## src/rtl/puf_pkg.sv

```systemverilog
// Shared constants for the response-voting block: FSM state encoding and
// default geometry (word width, evaluations per challenge).
package puf_pkg;

  localparam int DEFAULT_DATA_W   = 32;
  localparam int DEFAULT_NUM_EVAL = 15;

  localparam logic [1:0] ST_IDLE    = 2'd0;
  localparam logic [1:0] ST_ACCUM   = 2'd1;
  localparam logic [1:0] ST_COMPUTE = 2'd2;
  localparam logic [1:0] ST_OUT     = 2'd3;

endpackage

```

## src/rtl/rsp_vote_if.sv

```systemverilog
// Bundles the sample input stream, the voted-result output stream and the
// run control/status of rsp_vote.
interface rsp_vote_if #(
  parameter int DATA_W = 32
);
  localparam int UC_W = $clog2(DATA_W + 1);

  // Both streams use valid/ready: a transfer happens on a rising clk edge where
  // valid && ready; the producer holds data stable while valid && !ready and
  // never waits on ready before raising valid.
  logic              start;
  logic              in_valid;
  logic [DATA_W-1:0] in_write;
  logic [DATA_W-1:0] in_clean;
  logic              in_ready;
  logic              out_valid;
  logic              out_ready;
  logic [DATA_W-1:0] out_rsp;
  logic [DATA_W-1:0] out_unstable;
  logic [UC_W-1:0]   out_unstable_cnt;
  logic              busy;

  modport master (
    output start, in_valid, in_write, in_clean, out_ready,
    input  in_ready, out_valid, out_rsp, out_unstable, out_unstable_cnt, busy
  );

  modport slave (
    input  start, in_valid, in_write, in_clean, out_ready,
    output in_ready, out_valid, out_rsp, out_unstable, out_unstable_cnt, busy
  );

endinterface

```

## src/rtl/rsp_vote_popcnt.sv

```systemverilog
// Purely combinational population count of a DATA_W-bit word.
module popcnt #(
  parameter int DATA_W = 32,
  parameter int CNT_W  = $clog2(DATA_W + 1)
) (
  input  logic [DATA_W-1:0] data_i,
  output logic [CNT_W-1:0]  cnt_o
);

  logic [CNT_W-1:0] acc;

  always_comb begin
    acc = '0;
    for (int i = 0; i < DATA_W; i++) begin
      acc = acc + CNT_W'(data_i[i]);
    end
  end

  assign cnt_o = acc;

endmodule

```

## src/rtl/rsp_vote.sv

```systemverilog
// Majority vote over NUM_EVAL (write XOR clean) samples per challenge, with a
// per-bit instability mask and its popcount.
module rsp_vote
  import puf_pkg::*;
#(
  parameter int DATA_W   = DEFAULT_DATA_W,
  parameter int NUM_EVAL = DEFAULT_NUM_EVAL
) (
  input  logic       clk,
  input  logic       rst,
  rsp_vote_if.slave  bus,
  output logic [1:0] dbg_state_o
);

  localparam int CNT_W = $clog2(NUM_EVAL + 1);
  localparam int UC_W  = $clog2(DATA_W + 1);

  logic [1:0]        state_q, state_d;
  logic [CNT_W-1:0]  cnt_q [DATA_W];
  logic [CNT_W-1:0]  cnt_d [DATA_W];
  logic [CNT_W-1:0]  smp_q, smp_d;
  logic [DATA_W-1:0] rsp_q, unst_q;
  logic [UC_W-1:0]   ucnt_q;

  logic [DATA_W-1:0] sample;
  logic              accept;
  logic [DATA_W-1:0] rsp_c, unst_c;
  logic [UC_W-1:0]   ucnt_c;

  assign sample = bus.in_write ^ bus.in_clean;
  assign accept = bus.in_valid && bus.in_ready;

  always_comb begin
    state_d = state_q;
    smp_d   = smp_q;
    cnt_d   = cnt_q;
    case (state_q)
      ST_IDLE: begin
        if (bus.start) begin
          state_d = ST_ACCUM;
          smp_d   = '0;
          for (int i = 0; i < DATA_W; i++) cnt_d[i] = '0;
        end
      end
      ST_ACCUM: begin
        if (accept) begin
          for (int i = 0; i < DATA_W; i++) cnt_d[i] = cnt_q[i] + CNT_W'(sample[i]);
          smp_d = smp_q + CNT_W'(1);
          if (smp_q == CNT_W'(NUM_EVAL - 1)) state_d = ST_COMPUTE;
        end
      end
      ST_COMPUTE: state_d = ST_OUT;
      ST_OUT: begin
        if (bus.out_ready) state_d = ST_IDLE;
      end
      default: state_d = ST_IDLE;
    endcase
  end

  // A bit is stable only when every evaluation agreed (all zero or all one).
  always_comb begin
    rsp_c  = '0;
    unst_c = '0;
    for (int i = 0; i < DATA_W; i++) begin
      rsp_c[i]  = cnt_q[i] > CNT_W'(NUM_EVAL / 2);
      unst_c[i] = (cnt_q[i] != '0) && (cnt_q[i] != CNT_W'(NUM_EVAL));
    end
  end

  popcnt #(
    .DATA_W (DATA_W),
    .CNT_W  (UC_W)
  ) u_popcnt (
    .data_i (unst_c),
    .cnt_o  (ucnt_c)
  );

  always_ff @(posedge clk) begin
    if (rst) begin
      state_q <= ST_IDLE;
      smp_q   <= '0;
      for (int i = 0; i < DATA_W; i++) cnt_q[i] <= '0;
      rsp_q   <= '0;
      unst_q  <= '0;
      ucnt_q  <= '0;
    end else begin
      state_q <= state_d;
      smp_q   <= smp_d;
      cnt_q   <= cnt_d;
      // Results are held outside COMPUTE so IDLE still shows the last vote.
      if (state_q == ST_COMPUTE) begin
        rsp_q  <= rsp_c;
        unst_q <= unst_c;
        ucnt_q <= ucnt_c;
      end
    end
  end

  assign bus.in_ready         = (state_q == ST_ACCUM);
  assign bus.out_valid        = (state_q == ST_OUT);
  assign bus.busy             = (state_q != ST_IDLE);
  assign bus.out_rsp          = rsp_q;
  assign bus.out_unstable     = unst_q;
  assign bus.out_unstable_cnt = ucnt_q;
  assign dbg_state_o          = state_q;

endmodule

```

## src/flat_wrapper.sv

```systemverilog
// flat-port wrapper written by rule: the top's interface ports become plain ports
module rsp_vote_flat import puf_pkg::*;
#(
  parameter int DATA_W   = DEFAULT_DATA_W,
  parameter int NUM_EVAL = DEFAULT_NUM_EVAL
)
  (clk, rst, dbg_state_o, bus_start, bus_in_valid, bus_in_write, bus_in_clean, bus_out_ready, bus_in_ready, bus_out_valid, bus_out_rsp, bus_out_unstable, bus_out_unstable_cnt, bus_busy);
  rsp_vote_if #(.DATA_W(DATA_W)) bus_i ();
  input  logic clk;
  input  logic rst;
  output logic [1:0] dbg_state_o;
  input wire logic [$bits(bus_i.start)-1:0] bus_start;
  input wire logic [$bits(bus_i.in_valid)-1:0] bus_in_valid;
  input wire logic [$bits(bus_i.in_write)-1:0] bus_in_write;
  input wire logic [$bits(bus_i.in_clean)-1:0] bus_in_clean;
  input wire logic [$bits(bus_i.out_ready)-1:0] bus_out_ready;
  output wire logic [$bits(bus_i.in_ready)-1:0] bus_in_ready;
  output wire logic [$bits(bus_i.out_valid)-1:0] bus_out_valid;
  output wire logic [$bits(bus_i.out_rsp)-1:0] bus_out_rsp;
  output wire logic [$bits(bus_i.out_unstable)-1:0] bus_out_unstable;
  output wire logic [$bits(bus_i.out_unstable_cnt)-1:0] bus_out_unstable_cnt;
  output wire logic [$bits(bus_i.busy)-1:0] bus_busy;
  assign bus_i.start = bus_start;
  assign bus_i.in_valid = bus_in_valid;
  assign bus_i.in_write = bus_in_write;
  assign bus_i.in_clean = bus_in_clean;
  assign bus_i.out_ready = bus_out_ready;
  assign bus_in_ready = bus_i.in_ready;
  assign bus_out_valid = bus_i.out_valid;
  assign bus_out_rsp = bus_i.out_rsp;
  assign bus_out_unstable = bus_i.out_unstable;
  assign bus_out_unstable_cnt = bus_i.out_unstable_cnt;
  assign bus_busy = bus_i.busy;
  rsp_vote #(.DATA_W(DATA_W), .NUM_EVAL(NUM_EVAL)) u_core (.clk(clk), .rst(rst), .bus(bus_i), .dbg_state_o(dbg_state_o));
endmodule
```

## config.mk

```make
export PLATFORM = asap7
export DESIGN_NAME = rsp_vote_flat
export DESIGN_NICKNAME = d
export VERILOG_FILES = /design/src/rtl/puf_pkg.sv /design/src/rtl/rsp_vote_if.sv /design/src/rtl/rsp_vote_popcnt.sv /design/src/rtl/rsp_vote.sv /design/src/flat_wrapper.sv
export SDC_FILE = /design/constraint.sdc
export NUM_CORES = 1
export LEC_CHECK = 0
export BUFFER_PORTS_ARGS = -buffer_cell BUFx4_ASAP7_75t_R
export CORE_UTILIZATION = 32
export CORNER = BC
export DETAILED_ROUTE_END_ITERATION = 10
export PLACE_DENSITY = 0.51
export REMOVE_ABC_BUFFERS = 1
export SYNTH_ARGS = -nofsm -noshare
export SYNTH_HDL_FRONTEND = slang
export SYNTH_SLANG_ARGS = --single-unit
```

## constraint.sdc

```tcl
# times in ps, capacitances in fF
create_clock -name clk -period 710 [get_ports clk]
set_input_delay 106.5 -clock clk [delete_from_list [all_inputs] [get_ports clk]]
set_output_delay 106.5 -clock clk [all_outputs]
set_load 0.5 [all_outputs]
```

; Word-level counts from Yosys, hierarchy flattened
; Index checks and enable logic that the tools add are counted.
; W data, S select, Z words.
[word_totals]
regBits = 204
elab_cells = 255
[op_classes]
reduce_logical = 70
bitwise_logic = 1
magnitude_cmp = 32
muxes = 11
eq_ne = 40
addsub = 64
[op_table]
columns = operator, n
row1 = $mux W128, 2
row2 = $pmux W128 S2, 1
row3 = $add A6 B1 Y6, 26
row4 = $add A4 B1 Y4, 32
row5 = $gt A4 B3 Y1 const B, 32
row6 = $ne A4 B4 Y1 const B, 32
row7 = $reduce_bool A4 Y1, 32
row8 = $logic_and A1 B1 Y1, 33
row9 = $xor A32 B32 Y32, 1
row10 = $mux W2, 4
row11 = $mux W4, 2
row12 = $ne A2 B2 Y1 const B, 4
row13 = $pmux W2 S4, 1
row14 = $pmux W4 S2, 1
row15 = $add A5 B1 Y6, 1
row16 = $add A4 B1 Y5, 1
row17 = $add A3 B1 Y4, 1
row18 = $add A4 B1 Y4 const B, 1
row19 = $eq A2 B2 Y1 const B, 2
row20 = $eq A4 B4 Y1 const B, 1
row21 = $reduce_and A4 Y1, 1
row22 = $reduce_bool A2 Y1, 2
row23 = $add A2 B1 Y3, 1
row24 = $reduce_and A3 Y1, 1
row25 = other kinds (3), 3

; Depth between registers and ports, before layout
; Gate-level depths: netlist of the first run.
[depth]
depth_word = 33
mapped_depth = 21
ltp_nobuf = 20

; Modules after synthesis
; Synthesis of the first run repeated with hierarchy kept, for this count alone.
[hier_totals]
hier_cells = 1391
area_unflattened_um2 = 184.350
[by_module_without_submodules]
columns = mod, cells_per_inst, area_each_um2, n_inst
row1 = rsp_vote, 1301, 174.479, 1
row2 = popcnt, 90, 9.871, 1

; Worst setup path before layout of the first run
; Ideal clock, no wire load.
[synth_timing]
path_kind = reg-to-reg
startpoint = register u_core.cnt_q[119] (netlist bit)
endpoint = register u_core.ucnt_q[3], in the netlist u_core.bus.out_unstable_cnt[3]
slack_ps = 172.6
setup_ps = 15.2
t_arrival_ps = 522.2
n_path_buf = 0
stages_incl_launch_ff = 18
synth_period_minus_slack_ps = 537.4
path_cell_list = DFFHQNx1 AND4x1 AOI21x1 FAx1 FAx1 INVx1 FAx1 FAx1 INVx1 FAx1 INVx1 FAx1 INVx1 FAx1 FAx1 XNOR2x2 AND3x1 OA31x2
[synth_via]
elab_chain_cells = 32
[synth_lines]
columns = element, line
row1 = "start, declared", rsp_vote.sv:19  ; logic [CNT_W-1:0] cnt_q [DATA_W];
row2 = "start signal, assigned", rsp_vote.sv:89  ; cnt_q <= cnt_d;
row3 = $ne A4 B4 Y1 / $reduce_bool A4 Y1 (equally long branches), rsp_vote.sv:66  ; unst_c[i] = (cnt_q[i] != '0) && (cnt_q[i] != CNT_W'(NUM_EVAL));
row4 = $logic_and A1 B1 Y1 *, rsp_vote.sv:66
row5 = named net u_core.u_popcnt.data_i[2], rsp_vote_popcnt.sv:6  ; input logic [DATA_W-1:0] data_i,
row6 = $add A2 B1 Y3 *, rsp_vote_popcnt.sv:15  ; acc = acc + CNT_W'(data_i[i]);
row7 = $add A3 B1 Y4 *, rsp_vote_popcnt.sv:15
row8 = $add A4 B1 Y5 *, rsp_vote_popcnt.sv:15
row9 = $add A5 B1 Y6 *, rsp_vote_popcnt.sv:15
row10 = $add A6 B1 Y6 * (26 in a row), rsp_vote_popcnt.sv:15
row11 = "end signal, assigned", rsp_vote.sv:94  ; ucnt_q <= ucnt_c;
row12 = "end, declared", rsp_vote.sv:23  ; logic [UC_W-1:0] ucnt_q;
; Mark *: on every way through the listed nets, which the timed path passes. The rest lies on a longest branch.
; A chain may end at the register's enable or synchronous reset.

; Worst setup path in the final report of the first run
[layout_timing]
startpoint = register u_core.cnt_q[101] (netlist bit)
endpoint = register u_core.ucnt_q[3], in the netlist u_core.bus.out_unstable_cnt[3]
[layout_via]
elab_chain_cells = 28
[layout_lines]
columns = element, line
row1 = $ne A4 B4 Y1 / $reduce_bool A4 Y1 (equally long branches), rsp_vote.sv:66
row2 = $logic_and A1 B1 Y1 *, rsp_vote.sv:66
row3 = named net u_core.u_popcnt.data_i[6], rsp_vote_popcnt.sv:6
row4 = $add A6 B1 Y6 * (26 in a row), rsp_vote_popcnt.sv:15
; Marked as above.

==> impl_metrics.env, run 1 <==
export IMPL_layout_nets=1507
export IMPL_leakage_nw=130
export IMPL_skew_ps=6.99
export IMPL_wire_per_inst_um=2.28
export IMPL_slowest_stage="FAx1"
export IMPL_htreeDepth=1
export IMPL_ir_drop_uv=2070
export IMPL_track_usage_pct=7.03
export IMPL_first_global_vias=10400
export IMPL_cpPeakStageDelay_ps=59
export IMPL_grt_overflow_total=0
export IMPL_num_antenna_cells=0
export IMPL_synth_compound_area_share_pct=15.2
export IMPL_ant_nets=0
export IMPL_post_cts_resized=0
export IMPL_hp_start="u_core.smp_q[0]$_SDFFE_PP0P_"
export IMPL_synth_xor_xnor_area_share_pct=11.6
export IMPL_cts_root_buf="BUFx8"
export IMPL_status="finished, final reports clean"
export IMPL_rsz0062_at_grt="no"
export IMPL_critical_path_top_delay_family="adder cells"
export IMPL_dieArea_um2=619
export IMPL_grt_max_degree=66
export IMPL_cts_made_buffers=14
export IMPL_maxSlewViolCount=0
export IMPL_startpoint_type="flop"
export IMPL_synthAdderAreaFrac_pct=3.05
export IMPL_setup_viol=0
export IMPL_endpoint_kind="flop"
export IMPL_start_util_pct=32.3
export IMPL_place_inst=1565
export IMPL_fin_crit_ps=565
export IMPL_cts_tree="done"
export IMPL_synthSimpleGateAreaFrac_pct=24.5
export IMPL_hp_class="reg2reg"
export IMPL_worstMarginPinSlew_ps=200
export IMPL_crit_chain="OR3x1 > INVx1 > AOI21x1 > FAx1 > FAx1 > INVx1 > FAx1 > FAx1 > INVx1 > FAx1 > INVx1 > FAx1 > INVx1 > FAx1 > FAx1 > XNOR2x2 > AND3x1 > OA31x2"
export IMPL_pwr_share_seq_pct=44.4
export IMPL_drv_cap=0
export IMPL_ctsLongestPathBuffers=3
export IMPL_vias_per_cell=7.04
export IMPL_fp_dieW_um=24.9
export IMPL_clk_latency_ps=65
export IMPL_worst_path_buf_inv=5
export IMPL_die_h_um=24.9
export IMPL_power_density_nw_per_um2=5410
export IMPL_final_core_util_pct=36.0
export IMPL_slew_headroom_pct=37.4
export IMPL_rrSetupSlack_ps=145
export IMPL_synthCells=1327
export IMPL_cp_startpoint="u_core.cnt_q[101]$_SDFFE_PP0P_"
export IMPL_io_buffers=143
export IMPL_gp_congestion=0.532
export IMPL_routed_wl_um=3620
export IMPL_yosysSeqAreaShare_pct=35.5
export IMPL_grt_pass1_wl_um=5580
export IMPL_p_sw_w=0.000276
export IMPL_clkPwrFrac_pct=37.0
export IMPL_synth_avg_cell_area_um2=0.126
export IMPL_clk_pin_slew_ps=13
export IMPL_syn_area_um2=168
export IMPL_fin_cells=1588
export IMPL_path_common_cell="FAx1"
export IMPL_cts_sinks=204
export IMPL_fin_setup_tns_ps=0
export IMPL_total_power_w=0.00101
export IMPL_sw_frac_of_total_pct=27.4
export IMPL_clock_fmax_ghz=1.77
export IMPL_critPathRequiredTime_ps=765
export IMPL_vias=11200
export IMPL_r2r_start="u_core.cnt_q[101]$_SDFFE_PP0P_"
export IMPL_firstDrtPassIters=4
export IMPL_m2_length_um=1610
export IMPL_yosys_warnings=1
export IMPL_row_count=84
export IMPL_synth_seq_cells=204
export IMPL_hpwl_um=2400
export IMPL_p_comb_share_pct=18.7
export IMPL_finalCritPeriodShare_pct=79.6
export IMPL_drc_errors=0
export IMPL_cts_setup_buffers=0
export IMPL_hold_viol=0
export IMPL_ioPinCount=144
export IMPL_internal_power_w=0.000733
export IMPL_holdBufCountCts=0
export IMPL_cp_max_fo=4
export IMPL_critical_path_arrival_ps=620
export IMPL_dr_wl_m3_um=1660
export IMPL_drtIter0Drc=232
export IMPL_synth_comb_area_leader="simple AND/OR/NAND/NOR gates"
export IMPL_critPathKind="reg2reg"
export IMPL_core_area_um2=518
export IMPL_area_growth_pct=11.4
export IMPL_post_synth_num_cell_types=38
export IMPL_m4WireLength_um=260
export IMPL_final_layout_size_suffix_gt1_share_pct=34.9
power groups by stage:
stage / Clock (W) / Sequential (W) / Combinational [W]
2_1_floorplan: 0 / 0.000462 / 0.000153
3_3_place_gp: 0 / 0.000462 / 0.000189
3_5_place_dp: 0 / 0.000462 / 0.000190
4_1_cts: 0.000381 / 0.000448 / 0.000190
5_1_grt: 0.000394 / 0.000447 / 0.000199
6_report: 0.000373 / 0.000448 / 0.000188
final cells by class:
| type | count | area [um^2] |
|---|---|---|
| repair buffers | 151 | 15.3 |
| clock buffers | 22 | 5.29 |
| fillers | 2441 | 331 |
| inverters | 232 | 10.2 |
| well taps | 168 | 4.90 |
| clock inverters | 1 | 0.379 |
| flip-flops and latches | 204 | 59.5 |
| multi-input cells | 810 | 91.1 |
worst reg2reg max path, stage delays in order, from the launching register on:
cell	delay [ps]
DFFHQNx1	46
OR3x1	24
INVx1	10
AOI21x1	13
FAx1	57
FAx1	37
INVx1	22
FAx1	55
FAx1	59
INVx1	15
FAx1	30
INVx1	12
FAx1	48
INVx1	13
FAx1	26
FAx1	25
XNOR2x2	28
AND3x1	20
OA31x2	19
kinds of logic after synthesis:
| kind of cell | count (synthesis) |
|---|---|
| AOI/OAI and AO/OA | 237 |
| adders and majority gates | 25 |
| buffers and inverters | 313 |
| DFF | 204 |
| xor gates and xnor gates | 117 |
| and+or+nand+nor | 431 |
stage by stage:
stage	worst slack [ps]	hold WS (ps)	instance area (um^2)
3_5_place_dp	139	40.6	181
2_1_floorplan	165	38.8	161
6_report	145	41.1	187
3_3_place_gp	145	40.5	181
4_1_cts	141	41.5	187
5_1_grt	114	42.8	187
flip-flops by register name, indices dropped and copies added, names as in the netlist:
name                         count
u_core.cnt_q                   128
u_core.bus.out_rsp              32
u_core.bus.out_unstable         32
u_core.bus.out_unstable_cnt      6
u_core.smp_q                     4
u_core.dbg_state_o               2
per-layer routing:
metal	part of all wire (%)	track usage, %	up-vias
M1	-	-	4417
M2	45	17.4	6234
M3	46	13.7	449
M4	7.2	1.88	75
M5	2.6	1.22	0
M6	0	0	0
M7	0	0	-
final timing paths:
path,end,cells past startpoint
worst max-delay path,u_core.bus.out_unstable_cnt[3]$_SDFFE_PP0P_,18
worst max register to register,u_core.bus.out_unstable_cnt[3]$_SDFFE_PP0P_,18
worst min-delay path,u_core.smp_q[0]$_SDFFE_PP0P_,1
worst min register to register,u_core.smp_q[0]$_SDFFE_PP0P_,1
placed cells by master, fill, tap and decap left out, drive strengths merged:
| cell | netlist | routed |
|---|---|---|
| AND4 | 67 | 67 |
| AO21 | 67 | 67 |
| AND5 | 31 | 31 |
| BUF | 81 | 173 |
| AO31 | 1 | 1 |
| AND2 | 109 | 109 |
| AND3 | 39 | 39 |
| AOI211 | 2 | 2 |
| FA | 25 | 25 |
| XOR2 | 12 | 12 |
| XNOR2 | 105 | 105 |
| CKINVDC | 0 | 1 |
| NAND2 | 52 | 52 |
| AO32 | 1 | 1 |
| OAI22 | 1 | 1 |
| AO221 | 2 | 2 |
| OR4 | 29 | 29 |
| OA21 | 50 | 50 |
| AOI21 | 33 | 33 |
| NOR2 | 60 | 60 |
| AOI221 | 1 | 1 |
| OR5 | 2 | 2 |
| OA211 | 78 | 78 |
| OA31 | 1 | 1 |
| DFFHQN | 204 | 204 |
| OR2 | 3 | 3 |
| NOR3 | 1 | 1 |
| OR3 | 38 | 38 |
| INV | 232 | 232 |
cell usage after synthesis:
cell type  count  area share (%)
INVx1        231             6.0
DFFHQNx1     204              35
AND2x2        99             5.2
OA211x2       78             5.4
BUFx2         69             3.0
AND4x1        67             4.1
AO21x1        66             3.4
NOR2x1        58             3.0
XNOR2x2       58             5.6
NAND2x1       51             2.7
OA21x2        50             3.0
XNOR2x1       47             4.9
AND3x1        38             2.0
OR3x1         38             2.0
AOI21x1       33             2.3
AND5x1        31             2.2
OR4x1         29             1.8
FAx1          25             3.0
XOR2x2        12             1.1
AND2x4        10            0.87
BUFx6f         7            0.61
BUFx3          3            0.16
OR2x2          3            0.16
AO221x1        2            0.17
AOI211x1       2            0.21
BUFx12f        2            0.31
NOR2x2         2            0.17
OR5x1          2            0.14
AND3x4         1            0.12
AO21x2         1           0.061
AO31x2         1            0.14
AO32x1         1           0.070
AOI221x1       1            0.12
INVx4          1           0.052
NAND2x2        1           0.087
NOR3x1         1           0.096
OA31x2         1            0.13
OAI22x1        1           0.087
Note: power is estimated with default switching activity, not from simulation.
==> run 2, diff against run 1 <==
clock period = 560 ps   (was 710 ps; I/O delays follow)
==> impl_metrics.env, run 2 (same netlist as run 1, synthesis figures left out) <==
export IMPL_status="finished, final reports clean"
export IMPL_endpoint_kind="flop"
export IMPL_drc_errors=0
export IMPL_hp_class="reg2reg"
export IMPL_io_buffers=143
export IMPL_fin_cells=1613
export IMPL_cts_tree="done"
export IMPL_sw_frac_of_total_pct=27.9
export IMPL_p_sw_w=0.000359
export IMPL_p_comb_share_pct=19.8
export IMPL_core_area_um2=518
export IMPL_final_layout_size_suffix_gt1_share_pct=36.0
export IMPL_firstDrtPassIters=3
export IMPL_power_density_nw_per_um2=6840
export IMPL_finalInstanceArea_um2=189
export IMPL_cts_sinks=204
export IMPL_clk_latency_ps=66
export IMPL_final_cell_mix="INVx1, DFFHQNx1, BUFx4"
export IMPL_ir_drop_uv=2090
export IMPL_htreeDepth=1
export IMPL_die_h_um=24.9
export IMPL_total_power_w=0.00129
export IMPL_maxSlewViolCount=0
export IMPL_critical_path_top_delay_family="adder cells"
export IMPL_grt_pass1_wl_um=5710
export IMPL_hpwl_um=2470
export IMPL_vias=11300
export IMPL_critical_path_arrival_ps=599
export IMPL_ctsLongestPathBuffers=3
export IMPL_drv_cap=0
export IMPL_hold_viol=0
export IMPL_final_core_util_pct=36.4
export IMPL_skew_ps=6.97
export IMPL_top_register="u_core.cnt_q"
export IMPL_ant_nets=0
export IMPL_wire_per_inst_um=2.27
export IMPL_rsz0062_at_grt="yes"
export IMPL_layout_nets=1531
export IMPL_cts_made_buffers=14
export IMPL_gp_congestion=0.535
export IMPL_post_cts_resized=0
export IMPL_num_antenna_cells=0
export IMPL_crit_chain="OR3x1 > INVx1 > AOI21x1 > FAx1 > FAx1 > INVx1 > FAx1 > FAx1 > INVx1 > FAx1 > INVx1 > FAx1 > INVx1 > FAx1 > FAx1 > XNOR2x2 > AND3x1 > OA31x2"
export IMPL_critPathKind="reg2reg"
export IMPL_clock_fmax_ghz=1.83
export IMPL_finalCritPeriodShare_pct=97.5
export IMPL_grt_max_degree=68
export IMPL_internal_power_w=0.000930
export IMPL_path_common_cell="FAx1"
export IMPL_place_inst=1582
export IMPL_cpPeakStageDelay_ps=56
export IMPL_worstMarginPinSlew_ps=166
export IMPL_row_count=84
export IMPL_clk_pin_slew_ps=17
export IMPL_clkPwrFrac_pct=36.2
export IMPL_first_global_vias=10600
export IMPL_slew_headroom_pct=48.2
export IMPL_cp_max_fo=4
export IMPL_track_usage_pct=7.17
export IMPL_fin_crit_ps=546
export IMPL_worst_path_buf_inv=5
export IMPL_start_util_pct=32.3
export IMPL_largest_reg_flops=128
export IMPL_ioPinCount=144
export IMPL_fin_setup_tns_ps=0
export IMPL_slowest_stage="FAx1"
export IMPL_grt_overflow_total=0
export IMPL_leakage_nw=133
export IMPL_fp_dieW_um=24.9
export IMPL_pwr_share_seq_pct=44.0
export IMPL_drtIter0Drc=161
export IMPL_vias_per_cell=7.02
export IMPL_critPathRequiredTime_ps=613
export IMPL_startpoint_type="flop"
export IMPL_cts_root_buf="BUFx8"
export IMPL_setup_viol=0
export IMPL_routed_wl_um=3670
export IMPL_layout_commonest_cell="INVx1"
export IMPL_area_growth_pct=12.6
export IMPL_dieArea_um2=619
export IMPL_postPlaceCellArea_um2=183
==> run 2: changes by cell type in the layout (fill, tap and decap cells not counted), sizes merged <==
| cell | before | now |
|---|---|---|
| BUF | 173 | 197 |
| INV | 232 | 234 |
| CKINVDC | 1 | 0 |
==> run 2: timing repair <==
action                     CTS  global route
gates cloned                 0             0
pin swaps                    2            12
setup endpoints to repair    1             4
setup buffers                0             7
hold buffers                 0             0
==> run 2: power groups by stage <==
| stage | logic, W | clock network (W) | registers (W) |
|---|---|---|---|
| final | 0.000256 | 0.000467 | 0.000567 |
| after global routing | 0.000270 | 0.000491 | 0.000567 |
| after CTS | 0.000246 | 0.000475 | 0.000568 |
| after detailed placement | 0.000246 | 0 | 0.000586 |
| after global placement | 0.000245 | 0 | 0.000586 |
| after floorplan | 0.000194 | 0 | 0.000586 |
==> run 2: final cells by class <==
class | count | area (um^2)
clock inverter | 2 | 0.219
multi-input combinational | 810 | 91.1
inverter | 232 | 10.2
timing repair buffer | 175 | 17.6
fill | 2478 | 329
clock buffer | 22 | 5.18
tap | 168 | 4.90
sequential | 204 | 59.5
==> run 2: final timing paths <==
check                                      from                                     endpoint  slack, ps  depth (start not counted)
setup / recovery  u_core.cnt_q[92]$_SDFFE_PP0P_  u_core.bus.out_unstable_cnt[3]$_SDFFE_PP0P_         14                         18
hold / removal     u_core.smp_q[0]$_SDFFE_PP0P_                 u_core.smp_q[0]$_SDFFE_PP0P_         41                          1
setup reg to reg  u_core.cnt_q[92]$_SDFFE_PP0P_  u_core.bus.out_unstable_cnt[3]$_SDFFE_PP0P_         14                         18
hold reg to reg    u_core.smp_q[0]$_SDFFE_PP0P_                 u_core.smp_q[0]$_SDFFE_PP0P_         41                          1
==> run 2: per-stage QoR <==
stage          setup WS [ps]  hold WS (ps)
2_1_floorplan           14.6          38.8
3_3_place_gp          -0.529          40.5
3_5_place_dp           -4.09          40.7
4_1_cts                 4.74          40.9
5_1_grt                -8.19          43.2
6_report                14.1          40.9
==> run 2: metal layers <==
layer,wire [um],track usage [%],vias to the layer above
M5,89,1.33,0
M2,1640,18.0,6283
M4,269,1.74,91
M1,-,-,4464
M3,1670,13.8,489
M7,0,0,-
M6,0,0,0
==> run 3, diff against run 2 <==
clock period = 650 ps   (was 560 ps; I/O delays follow)
==> impl_metrics.env, run 3 (same netlist as run 1, synthesis figures left out) <==
export IMPL_status="finished, final reports clean"
export IMPL_io_buffers=143
export IMPL_clk_latency_ps=64
export IMPL_area_growth_pct=11.5
export IMPL_cts_root_buf="BUFx8"
export IMPL_slowest_stage="FAx1"
export IMPL_place_inst=1565
export IMPL_m4WireLength_um=260
export IMPL_hpwl_um=2420
export IMPL_drtIter0Drc=201
export IMPL_crit_chain="OR3x1 > INVx1 > AOI21x1 > FAx1 > FAx1 > INVx1 > FAx1 > FAx1 > INVx1 > FAx1 > INVx1 > FAx1 > INVx1 > FAx1 > FAx1 > XNOR2x2 > AND3x1 > OA31x2"
export IMPL_finalInstanceArea_um2=187
export IMPL_path_common_cell="FAx1"
export IMPL_largest_reg_flops=128
export IMPL_hp_class="reg2reg"
export IMPL_post_place_ws_ps=79.6
export IMPL_cp_max_fo=4
export IMPL_cts_sinks=204
export IMPL_cts_made_buffers=14
export IMPL_grt_pass1_wl_um=5630
export IMPL_power_density_nw_per_um2=5940
export IMPL_holdBufCountCts=0
export IMPL_ir_drop_uv=2040
export IMPL_endpoint_kind="flop"
export IMPL_grt_overflow_total=0
export IMPL_cts_setup_buffers=0
export IMPL_gp_congestion=0.546
export IMPL_leakage_nw=130
export IMPL_drc_errors=0
export IMPL_postPlaceCellArea_um2=181
export IMPL_ioPinCount=144
export IMPL_track_usage_pct=7.04
export IMPL_cpPeakStageDelay_ps=57
export IMPL_fin_ws_ps=84.2
export IMPL_htreeDepth=1
export IMPL_die_h_um=24.9
export IMPL_worstMarginPinSlew_ps=224
export IMPL_firstDrtPassIters=3
export IMPL_layout_commonest_cell="INVx1"
export IMPL_critical_path_arrival_ps=620
export IMPL_fin_cells=1587
export IMPL_core_area_um2=518
export IMPL_fin_crit_ps=566
export IMPL_ctsLongestPathBuffers=3
export IMPL_clock_fmax_ghz=1.77
export IMPL_critPathRequiredTime_ps=704
export IMPL_row_count=84
export IMPL_finalCritPeriodShare_pct=87.0
export IMPL_setup_viol=0
export IMPL_start_util_pct=32.3
export IMPL_drv_cap=0
export IMPL_startpoint_type="flop"
export IMPL_grt_max_degree=72
export IMPL_clk_pin_slew_ps=18
export IMPL_dieArea_um2=619
export IMPL_vias_per_cell=7.05
export IMPL_slew_headroom_pct=30.1
export IMPL_ant_nets=0
export IMPL_fin_setup_tns_ps=0
export IMPL_maxSlewViolCount=0
export IMPL_post_cts_resized=0
export IMPL_wire_per_inst_um=2.29
export IMPL_dr_wl_m3_um=1660
export IMPL_cts_tree="done"
export IMPL_fp_dieW_um=24.9
export IMPL_final_cell_mix="INVx1, DFFHQNx1, BUFx4"
export IMPL_critPathKind="reg2reg"
export IMPL_vias=11200
export IMPL_skew_ps=6.29
export IMPL_final_layout_size_suffix_gt1_share_pct=34.8
export IMPL_top_register="u_core.cnt_q"
export IMPL_m2_length_um=1620
export IMPL_first_global_vias=10500
export IMPL_num_antenna_cells=0
export IMPL_rrSetupSlack_ps=84
export IMPL_layout_nets=1507
export IMPL_rsz0062_at_grt="no"
export IMPL_routed_wl_um=3640
export IMPL_hold_viol=0
## run 3: cell count changes in the layout (fill, tap and decap cells not counted)
cell and change:
BUFx3 -22, BUFx4f -2, BUFx6f -2, BUFx2 -1, BUFx24 +1, CKINVDCx10 +1
INVx8 -1
## run 3: worst max-delay path: cells and delay by family (launching register included)
kind | cells | cell delay, ps
AOI/OAI and AO/OA | 2 | 31
xor gates and xnor gates | 1 | 28
buffers and inverters | 5 | 72
DFF | 1 | 48
adders and majority gates | 8 | 330
and+or+nand+nor | 2 | 44
## run 3: worst paths after layout
check,start,cells after the start,to
setup / recovery,u_core.cnt_q[85]$_SDFFE_PP0P_,18,u_core.bus.out_unstable_cnt[3]$_SDFFE_PP0P_
setup reg to reg,u_core.cnt_q[85]$_SDFFE_PP0P_,18,u_core.bus.out_unstable_cnt[3]$_SDFFE_PP0P_
hold / removal,u_core.smp_q[0]$_SDFFE_PP0P_,1,u_core.smp_q[0]$_SDFFE_PP0P_
hold reg to reg,u_core.smp_q[0]$_SDFFE_PP0P_,1,u_core.smp_q[0]$_SDFFE_PP0P_
## run 3: cell type report
type	instances	area (um^2)
fillers	2475	331
multi-input cells	810	91.1
flip-flops and latches	204	59.5
repair buffers	151	15.4
inverters	232	10.2
clock buffers	20	5.31
well taps	168	4.90
clock inverters	2	0.423
## run 3: power breakdown
part	internal, W	switching, W	total, W
combinational	0.0000936	0.000112	0.000206
sequential	0.000481	0.00000912	0.000490
clock	0.000230	0.000182	0.000413
total	0.000805	0.000303	0.00111
## run 3: per-layer routing
metal	global-route usage, %	share of wire, %	up-vias
M7	0	0	-
M6	0	0	0
M5	1.36	2.9	0
M4	1.65	7.1	85
M3	13.6	46	491
M2	17.7	44	6201
M1	-	-	4415
## run 3: per-stage QoR
stage | power, W | hold slack [ps] | util (%)
detailed placement | 0.000714 | 40.6 | 34.9
global route | 0.00114 | 42.3 | 36.0
CTS | 0.00112 | 40.9 | 36.0
global placement | 0.000713 | 40.4 | 34.9
floorplan | 0.000672 | 38.8 | -
finish | 0.00111 | 40.6 | 36.0
